===== config.mk =====
export PLATFORM = asap7
export DESIGN_NAME = shift_sequencer
export DESIGN_NICKNAME = d
export VERILOG_FILES = /design/src/rtl/shift_sequencer.sv
export SDC_FILE = /design/constraint.sdc
export NUM_CORES = 1
export LEC_CHECK = 0
export ABC_AREA = 1
export BUFFER_PORTS_ARGS = -buffer_cell BUFx2_ASAP7_75t_R
export CORE_MARGIN = 1
export CORE_UTILIZATION = 40
export CORNER = BC
export CTS_CLUSTER_DIAMETER = 30
export DETAILED_ROUTE_END_ITERATION = 7
export PLACE_DENSITY = 0.74
export SLEW_MARGIN = 20
export SYNTH_ARGS = -nofsm -noshare
export SYNTH_HDL_FRONTEND = slang
export SYNTH_SLANG_ARGS = --single-unit

===== constraint.sdc =====
# times in ps, capacitances in fF
create_clock -name clk -period 360 [get_ports clk]
set_clock_uncertainty 15 [all_clocks]
set_input_delay 36 -clock clk [delete_from_list [all_inputs] [get_ports clk]]
set_output_delay 36 -clock clk [all_outputs]
set_load 1 [all_outputs]

===== src/rtl/shift_sequencer.sv =====
// Command sequencer for the 4-bit universal shift register. It turns load/shift/rotate
// commands into per-cycle mode-select, parallel-data and serial-fill drive.
module shift_sequencer #(
  parameter int WIDTH = 4,
  parameter int CNT_W = 3
) (
  input  logic             clk,
  input  logic             clear,
  input  logic             cmd_valid,
  output logic             cmd_ready,
  input  logic [2:0]       cmd_op,
  input  logic [WIDTH-1:0] cmd_data,
  input  logic [CNT_W-1:0] cmd_count,
  input  logic             serial_in,
  input  logic [WIDTH-1:0] A_fb,
  output logic [1:0]       s,
  output logic [WIDTH-1:0] I,
  output logic             S_l,
  output logic             S_r,
  output logic             busy,
  output logic             done,
  output logic             err
);

  typedef enum logic [1:0] {IDLE, LOAD, SHIFT, DONE} state_t;
  typedef enum logic [2:0] {
    OP_LOAD = 3'd0,
    OP_SHL  = 3'd1,
    OP_SHR  = 3'd2,
    OP_ROTL = 3'd3,
    OP_ROTR = 3'd4
  } op_t;

  state_t           state, state_nx;
  logic [2:0]       op;
  logic [WIDTH-1:0] data;
  logic [CNT_W-1:0] cnt;
  logic             err_q;
  logic             accept;
  logic             illegal;
  logic             unused_fb;

  assign accept    = cmd_valid && (state == IDLE);
  assign illegal   = (cmd_op > 3'd4);
  assign unused_fb = ^A_fb;

  always_ff @(posedge clk or posedge clear) begin
    if (clear) begin
      state <= IDLE;
      op    <= '0;
      data  <= '0;
      cnt   <= '0;
      err_q <= 1'b0;
    end else begin
      state <= state_nx;
      err_q <= accept && illegal;
      if (accept) begin
        op   <= cmd_op;
        data <= cmd_data;
        cnt  <= cmd_count;
      end else if (state == SHIFT) begin
        cnt <= cnt - CNT_W'(1);
      end
    end
  end

  always_comb begin
    state_nx = state;
    case (state)
      IDLE: begin
        if (accept && !illegal) begin
          if (cmd_op == OP_LOAD)              state_nx = LOAD;
          else if (cmd_count == '0)           state_nx = DONE;
          else                                state_nx = SHIFT;
        end
      end
      LOAD:    state_nx = DONE;
      SHIFT:   if (cnt == CNT_W'(1)) state_nx = DONE;
      DONE:    state_nx = IDLE;
      default: state_nx = IDLE;
    endcase
  end

  // Rotates feed the register's own end bit back in, so S_l/S_r depend live on A_fb.
  always_comb begin
    s   = 2'b11;
    I   = '0;
    S_l = 1'b0;
    S_r = 1'b0;
    if (state == LOAD) begin
      s = 2'b00;
      I = data;
    end else if (state == SHIFT) begin
      case (op)
        OP_SHL:  begin s = 2'b01; S_l = serial_in;    end
        OP_ROTL: begin s = 2'b01; S_l = A_fb[WIDTH-1]; end
        OP_SHR:  begin s = 2'b10; S_r = serial_in;    end
        OP_ROTR: begin s = 2'b10; S_r = A_fb[0];      end
        default: s = 2'b11;
      endcase
    end
  end

  assign cmd_ready = (state == IDLE);
  assign busy      = (state == LOAD) || (state == SHIFT);
  assign done      = (state == DONE);
  assign err       = err_q;

endmodule


After elaboration in Yosys (flattened, before gate mapping)
Cells that the tools add are included.
{"block": "totals", "inputBits": 18, "ramBits": 0, "output_inout_bits": 12, "rom_bits": 0, "wordCells": 46, "reg_bits": 13, "latchBits": 0, "memories": 0}
{"block": "op_classes", "order_cmp": 1, "n_addsub": 1, "n_mux": 17, "reduce_logical": 12, "shift": 0, "n_mul": 0, "n_eq_ne": 10, "bitwise": 0, "div": 0}
{"op": "$mux W2", "n": 5}
{"op": "$pmux W2 S4", "n": 1}
{"op": "$eq A3 B1 Y1 const B", "n": 2}
{"op": "$eq A3 B2 Y1 const B", "n": 2}
{"op": "$logic_not A3 Y1", "n": 2}
{"op": "$mux W3", "n": 2}
{"op": "$mux W1", "n": 5}
{"op": "$eq A2 B2 Y1 const B", "n": 2}
{"op": "$mux W4", "n": 1}
{"op": "$ne A2 B1 Y1 const B", "n": 2}
{"op": "$pmux W1 S2", "n": 2}
{"op": "$pmux W2 S2", "n": 1}
{"op": "$reduce_or A2 Y1", "n": 2}
{"op": "$eq A3 B3 Y1 const B", "n": 1}
{"op": "$gt A3 B3 Y1 const B", "n": 1}
{"op": "$logic_and A1 B1 Y1", "n": 3}
{"op": "$sub A3 B1 Y3 const B", "n": 1}
{"op": "$eq A2 B1 Y1 const B", "n": 1}
{"op": "$logic_not A2 Y1", "n": 1}
{"op": "$reduce_and A2 Y1", "n": 1}
{"op": "$reduce_bool A2 Y1", "n": 1}
{"op": "$logic_not A1 Y1", "n": 1}
{"op": "$logic_or A1 B1 Y1", "n": 1}

Longest topological paths before layout
Gate-level depths: netlist of run 1.
{"block": "logic_depth", "word_depth": 5, "ltp_mapped": 5, "mapped_depth_nobuf": 5}

Worst setup path before layout of run 1
Ideal clock, no wire load.
{"block": "synth_path", "path_type": "reg2out", "startpoint": "register state[0]", "endpoint": "output port S_r", "path_buffers": 0, "t_required_ps": 309.0, "stages_incl_launch_ff": 5, "slack_ps": 165.0, "arrival_time_ps": 144.0, "path_cell_list": "DFFASRHQNx1 -> INVx1 -> NOR2x1 -> AND2x2 -> OA21x2"}
{"block": "synth_between", "elab_chain_len": 3, "word_cells_on_any_way": 4, "classes_between": "2 x eq/ne; 2 x mux"}
{"item": "start, declared", "line_no": "34", "source": "state_t state, state_nx;"}
{"item": "start signal, assigned", "line_no": "55", "source": "state <= state_nx;"}
{"item": "$eq A2 B2 Y1", "line_no": "93", "source": "end else if (state == SHIFT) begin"}
{"item": "$mux W1", "line_no": "93"}
{"item": "$mux W1 (*)", "line_no": "90", "source": "if (state == LOAD) begin"}
{"item": "end, declared", "line_no": "19", "source": "output logic S_r,"}
Every way passes the cells marked *; elsewhere a longest branch is shown, timed or not.

Worst setup path after layout of run 1
{"block": "layout_path", "startpoint": "register state[0]", "endpoint": "output port s[0]"}
{"block": "layout_between", "elab_chain_len": 3, "word_cells_on_any_way": 4, "classes_between": "2 x eq/ne; 2 x mux"}
{"item": "$eq A2 B2 Y1", "line_no": "93"}
{"item": "$mux W2", "line_no": "93"}
{"item": "$mux W2 (*)", "line_no": "90"}
{"item": "end, declared", "line_no": "16", "source": "output logic [1:0] s,"}
Marks and branches as above.

==> impl_metrics.yaml, run 1 <==
pwr:
  net-switching-power_mw: 0.1624
  power_mw: 0.3705
  sw_frac_of_total_pct: 43.83
  internal_power_mw: 0.2081
  power.density_nw_per_um2: 22470
  power.sequential.fraction_pct: 35.6
  power_frac_clock_pct: 8.6
  combinationalPowerShare_pct: 55.9
  static_leakage_nw: 8.007
  irDropWorstVdd_mv: 7.651
die:
  floorplan.die.width_um: 7.657
  effective_utilization_at_floorplan_pct: 42.21
  number_of_core_rows: 20
  design.portCount: 30
  floorplan.core_area_um2: 30.33
  floorplan.die_area_um2: 58.63
  die_y_um: 7.657
job:
  max_cap_viol_count: 0
clock_tree:
  numCtsBuffers: 3
  quantity_of_gates_resized_following_cts: 0
  cts-root-to-sink-buffers: 2
  clkLatencyLatePin_ps: 30
  clock-root-buffer: "BUFx2_ASAP7_75t_R"
  path_clk_slew_ps: 17
  post_cts.repair.setup_buffers: 0
  cts_hold_repair.buffers: 0
  cts_max_level: 1
  cts_tree: "done"
  cts.sinks: 13
synth:
  post_synthesis_cells: 100
  synth_sequential_area_ratio_pct: 38.50
  syn-cell-area_um2: 12.80
  distinct_cells_synth: 23
  synthesis.area_per_instance_um2: 0.1280
  post_synthesis_register_bit_count: 13
  yosys_warnings: 1
layout:
  sequential_cell_area_um2: 4.928
  area_growth_pct: 28.82
  filler_cell_count: 158
  final_common_cell: "BUFx2_ASAP7_75t_R"
  antenna-diode-count: 0
  multiInputGateArea_um2: 6.984
  layout.nets: 160
  finish.cell_count_without_fillers: 181
  fraction_of_layout_instances_using_a_drive_strength_above_1_pct: 31.91
  final_cell_mix: "BUFx2_ASAP7_75t_R (31), NOR2x1_ASAP7_75t_R (24), DFFASRHQNx1_ASAP7_75t_R (13), TIEHIx1_ASAP7_75t_R (13)"
worst_setup_path:
  worstSetupStartpointType: "flop"
  timing.critical_path.arrival_ps: 205
  critical_path.endpoint_type: "primary output"
  worstPathMaxFanout: 5
  required_time_of_the_critical_path_ps: 309
  path_class: "reg -> out"
sta:
  clock.fmax_mhz: 3903
  tightest_slew_ps: 90.92
  final.hold.worst_slack_ps: 2.411
  rsz0062_at_grt: "false"
  totalNegativeSetupSlack_ps: 0
  fin_crit_sh_pct: 71.17
  final_setup_fails: 0
  max_slew_margin_pct: 71.59
  timing.final.max_slew_violations: 0
  timing.final.crit_period_ps: 256.2
  endpoints_failing_hold: 0
  setup_slack_ps: 103.8
routing:
  m3_length_um: 103
  first_iter_violations: 17
  m4RoutedLength_um: 16
  first_pass_iters: 2
  wirelength_m2_um: 72
  detail_route.wirelength_um: 207
  post_detailed_route_count_of_antenna_violating_nets: 0
  routedWlPerCell_um: 1.144
  vias_per_cell: 5.033
  drt_drc_violations_left: 0
  routed-via-count: 911
global_route:
  groute.usage.overall_pct: 4.739
  globalRoute.totalOverflow: 0
  grt_pass1_vias: 926
  pin_count_of_the_biggest_net_entering_global_routing: 18
  wire_length_of_the_first_global_routing_pass_um: 365
placed_design:
  place.port_buffers: 27
  detailedPlacementHpwl_um: 179.7
  post-place-cells: 177
  dp_slack_ps: 138.9
  gp_congestion: 0.4568
run_status:
  outcome: "completed"
worst_hold_path:
  hold_path_class: "in -> reg"
==> layout make-up <==
cell class / count / area share [%]
flip-flops and latches: 13 / 29.89
clock buffers: 4 / 1.768
repair buffers: 27 / 11.94
inverters: 13 / 3.537
tie cells: 13 / 3.448
well taps: 40 / 7.073
multi-input cells: 71 / 42.35
==> per-stage QoR <==
stage	cell area (µm²)	util, %
4_1_cts	16.49	54.37
2_1_floorplan	13.33	-
3_5_place_dp	16.20	53.41
3_3_place_gp	16.20	53.41
6_report	16.49	54.37
5_1_grt	16.49	54.37
==> kinds of logic (layout without fill, tap and decap cells) <==
family / Yosys count / after routing / share of synthesized area (%)
flip-flops: 13 / 13 / 38.50
buffers and inverters: 15 / 44 / 6.606
XOR/XNOR: 3 / 3 / 3.759
other: 1 / 13 / 0.3417
AO/OA/AOI/OAI: 16 / 16 / 13.10
AND/OR/NAND/NOR: 52 / 52 / 37.70
==> flip-flops by register name, summed over array words and instances, names as in the netlist <==
signal  cells
state       2
op          3
err         1
cnt         3
data        4
==> Yosys cell counts <==
cell type / count / share of area (%)
AND2x2_ASAP7_75t_R: 5 / 3.4
AND3x1_ASAP7_75t_R: 4 / 2.7
AO21x1_ASAP7_75t_R: 7 / 4.8
AOI21x1_ASAP7_75t_R: 4 / 3.6
AOI22x1_ASAP7_75t_R: 1 / 1.1
BUFx4f_ASAP7_75t_R: 1 / 0.91
BUFx6f_ASAP7_75t_R: 1 / 1.1
DFFASRHQNx1_ASAP7_75t_R: 13 / 38
INVx1_ASAP7_75t_R: 12 / 4.1
INVx2_ASAP7_75t_R: 1 / 0.46
NAND2x1_ASAP7_75t_R: 12 / 8.2
NAND2x2_ASAP7_75t_R: 1 / 1.1
NAND3x1_ASAP7_75t_R: 1 / 1.3
NOR2x1_ASAP7_75t_R: 24 / 16
NOR2x2_ASAP7_75t_R: 1 / 1.1
NOR3x1_ASAP7_75t_R: 1 / 1.3
OA21x2_ASAP7_75t_R: 1 / 0.80
OAI21x1_ASAP7_75t_R: 3 / 2.7
OR2x2_ASAP7_75t_R: 2 / 1.4
OR4x1_ASAP7_75t_R: 1 / 0.80
TIEHIx1_ASAP7_75t_R: 1 / 0.34
XNOR2x2_ASAP7_75t_R: 1 / 1.3
XOR2x2_ASAP7_75t_R: 2 / 2.5
==> metal layers <==
| layer | part of all wire [%] | up-vias | GRT usage, % |
|---|---|---|---|
| M6 | 0 | 0 | 0 |
| M1 | - | 377 | - |
| M3 | 50 | 38 | 9.378 |
| M7 | 0 | - | 0 |
| M5 | 7.2 | 0 | 2.670 |
| M4 | 7.7 | 20 | 1.413 |
| M2 | 35 | 476 | 9.794 |
==> power by group through the flow <==
stage	combinational, mW	sequential, mW	clock (mW)
after CTS	0.208	0.132	0.0324
after floorplan	0.186	0.122	0
final	0.207	0.132	0.0317
after detailed placement	0.208	0.133	0
after global placement	0.205	0.132	0
after global routing	0.217	0.134	0.0344
==> worst max-delay path, cell delays in order (launching register included) <==
cell and delay (ps):
DFFASRHQNx1_ASAP7_75t_R 60, INVx1_ASAP7_75t_R 31, NOR2x1_ASAP7_75t_R 27, AND2x2_ASAP7_75t_R 27, AOI22x1_ASAP7_75t_R 10, BUFx2_ASAP7_75t_R 17
==> worst paths after layout <==
check / depth (start not counted) / endpoint / slack [ps] / start
worst max-delay path: 5 / s[0] / 104 / state[0]$_DFFE_PP0P_
worst min-delay path: 2 / data[0]$_DFFE_PP0P_ / 2 / cmd_data[0]
worst max register to register: 5 / cnt[2]$_DFFE_PP0P_ / 153 / state[1]$_DFFE_PP0P_
worst min register to register: 2 / data[1]$_DFFE_PP0P_ / 40 / data[1]$_DFFE_PP0P_
max in group asynchronous: 2 / data[1]$_DFFE_PP0P_ / 309 / clear
min in group asynchronous: 2 / data[3]$_DFFE_PP0P_ / 5 / clear
Note: power is estimated with default switching activity, not from simulation.
==> inputs of run 2 (changes only) <==
- ABC_AREA: 1 -> 0
- PLACE_DENSITY: 0.74 -> 0.77
- clock period: 360 -> 210 ps (I/O delays scaled with it)
==> run 2 against run 1 <==
Register-to-register slack got worse by 120 ps. Routed wire length increased by 9.7%. Critical path depth decreased by 1. Synthesized area decreased by 4.8%. Setup slack got worse by 98 ps. Non-clock buffer count increased by 17. First-iteration DRC count decreased by 59%. Core utilization increased by 3.1 points. Global-route usage increased by 0.34 points. Via count increased by 6.9%. Clock-buffer cell count unchanged. Synthesized cell count decreased by 12%.
==> impl_metrics.yaml, run 2 <==
run_status:
  outcome: "completed"
clock_tree:
  quantity_of_gates_resized_following_cts: 0
  numCtsBuffers: 3
  cts.sinks: 13
  clkLatencyLatePin_ps: 30
  cts_max_level: 1
  cts_tree: "done"
  path_clk_slew_ps: 18
  clock-root-buffer: "BUFx2_ASAP7_75t_R"
  cts-root-to-sink-buffers: 2
global_route:
  grt_pass1_vias: 956
  globalRoute.totalOverflow: 0
  groute.usage.overall_pct: 5.079
  wire_length_of_the_first_global_routing_pass_um: 380
  pin_count_of_the_biggest_net_entering_global_routing: 14
synth:
  syn-cell-area_um2: 12.19
  synth_sequential_area_ratio_pct: 40.43
  post_synthesis_register_bit_count: 13
  distinct_cells_synth: 24
  async_reset_ff_share_pct: 100.0
  synthesis.area_per_instance_um2: 0.1385
  yosys_warnings: 1
  synth_top_area_share_pct: 40.43
  synthFlopType: "DFFASRHQNx1_ASAP7_75t_R"
  synth.cells.most_frequent: "DFFASRHQNx1_ASAP7_75t_R (13), INVx1_ASAP7_75t_R (12), OA21x2_ASAP7_75t_R (8), NOR2x1_ASAP7_75t_R (7), AND2x2_ASAP7_75t_R (6)"
  synth_top_cells_by_area: "DFFASRHQNx1_ASAP7_75t_R (40%), OA21x2_ASAP7_75t_R (6.7%), NOR2x1_ASAP7_75t_R (5.0%)"
  synth_area_leader_cell: "DFFASRHQNx1_ASAP7_75t_R"
  post_synthesis_cells: 88
  yosysMostFrequentCell: "DFFASRHQNx1_ASAP7_75t_R"
placed_design:
  place.port_buffers: 27
  gp_congestion: 0.4915
  detailedPlacementHpwl_um: 183.9
die:
  effective_utilization_at_floorplan_pct: 41.39
  design.portCount: 30
  floorplan.core_area_um2: 29.45
  floorplan.die_area_um2: 56.55
  die_y_um: 7.520
  number_of_core_rows: 20
  floorplan.die.width_um: 7.520
routing:
  post_detailed_route_count_of_antenna_violating_nets: 0
  routed-via-count: 974
  drt_drc_violations_left: 0
  detail_route.wirelength_um: 227
  routedWlPerCell_um: 1.234
  vias_per_cell: 5.293
  first_pass_iters: 2
  first_iter_violations: 7
worst_setup_path:
  critical_path.endpoint_type: "primary output"
  required_time_of_the_critical_path_ps: 174
  path_class: "reg -> out"
  worstPathMaxFanout: 10
  timing.critical_path.arrival_ps: 168
  worstSetupStartpointType: "flop"
layout:
  fraction_of_layout_instances_using_a_drive_strength_above_1_pct: 50.69
  antenna-diode-count: 0
  multiInputGateArea_um2: 6.167
  regMostFlops: "data"
  filler_cell_count: 161
  area_growth_pct: 38.99
  sequential_cell_area_um2: 4.928
  largest_reg_flops: 4
  final_cell_mix: "BUFx2_ASAP7_75t_R (42), DFFASRHQNx1_ASAP7_75t_R (13), TIEHIx1_ASAP7_75t_R (13)"
  final_common_cell: "BUFx2_ASAP7_75t_R"
  postLayoutCoreUtil_pct: 57.52
  biggestRegsByFlops: "data x4, cnt x3, op x3"
  layout.nets: 163
pwr:
  static_leakage_nw: 8.563
  power.density_nw_per_um2: 37360
  power_mw: 0.6330
  irDropWorstVdd_mv: 15.05
worst_hold_path:
  hold_path_class: "in -> reg"
sta:
  clock.fmax_mhz: 4900
  final_setup_fails: 0
  endpoints_failing_hold: 0
  timing.final.crit_period_ps: 204.1
  timing.final.max_slew_violations: 0
  max_slew_margin_pct: 75.91
  totalNegativeSetupSlack_ps: 0
  fin_crit_sh_pct: 97.17
  final.hold.worst_slack_ps: 0.8627
  rsz0062_at_grt: "false"
  tightest_slew_ps: 77.08
job:
  max_cap_viol_count: 0
run 2: cell types whose count changed after synthesis, moves of 3 or more:
cell,before,now
NOR2x1_ASAP7_75t_R,24,7
AOI21x1_ASAP7_75t_R,4,1
AO21x1_ASAP7_75t_R,7,3
OA21x2_ASAP7_75t_R,1,8
AO221x1_ASAP7_75t_R,0,3
NAND2x1_ASAP7_75t_R,12,5
run 2: through the flow:
stage          worst slack (ps)  std cells  area, µm²
6_report                  5.935        184      16.94
5_1_grt                   1.178        184      16.94
2_1_floorplan             44.04        100      12.71
3_5_place_dp              37.04        167      15.67
3_3_place_gp              38.06        167      15.67
4_1_cts                   4.608        181      16.69
run 2: where the power goes:
group | total, mW | switching (mW) | internal, mW
Combinational | 0.381 | 0.164 | 0.217
Sequential | 0.197 | 0.0390 | 0.158
Clock | 0.0551 | 0.0298 | 0.0253
run 2: path summary, 6_finish.rpt:
path | from | end | slack [ps] | cells after the start
max | state[0]$_DFFE_PP0P_ | S_r | 6 | 4
max in group asynchronous | clear | data[0]$_DFFE_PP0P_ | 163 | 3
min reg2reg | data[0]$_DFFE_PP0P_ | data[0]$_DFFE_PP0P_ | 35 | 2
max reg2reg | state[1]$_DFFE_PP0P_ | data[2]$_DFFE_PP0P_ | 37 | 6
min in group asynchronous | clear | data[2]$_DFFE_PP0P_ | 2 | 3
min | cmd_data[0] | data[0]$_DFFE_PP0P_ | 0.9 | 3
run 2: worst max-delay path: stages, from the launching register on:
cell and delay [ps]:
DFFASRHQNx1_ASAP7_75t_R 45, BUFx3_ASAP7_75t_R 25, AND2x2_ASAP7_75t_R 23, OA211x2_ASAP7_75t_R 28, BUFx2_ASAP7_75t_R 14
run 2: cell families after synthesis:
| group | count (synthesis) | share of synthesized area, % |
|---|---|---|
| simple gates | 34 | 25.96 |
| compound gates | 21 | 20.69 |
| buf+inv | 16 | 8.612 |
| flops | 13 | 40.43 |
| xor+xnor | 3 | 3.947 |
| other cells | 1 | 0.3589 |
run 2: repair_timing:
action	in CTS	in global routing
hold endpoints to repair	20	1
hold buffers	10	1
setup endpoints to repair	0	1
setup buffers	0	2
run 2: cell type report:
cell class,count,area share (%)
Tap cell,40,6.885
Inverter,12,3.098
Multi-Input combinational cell,58,36.40
Clock buffer,4,1.721
Timing Repair Buffer,44,19.45
Sequential cell,13,29.09
Tie cell,13,3.356
run 2: metal layers:
metal | GRT usage [%] | up-vias | share of wire (%) | wire (µm)
M7 | 0 | - | 0 | 0
M4 | 1.366 | 16 | 10 | 23
M2 | 10.19 | 513 | 35 | 80
M6 | 0 | 0 | 0 | 0
M3 | 10.27 | 53 | 48 | 109
M1 | - | 392 | - | -
M5 | 3.157 | 0 | 6.2 | 14
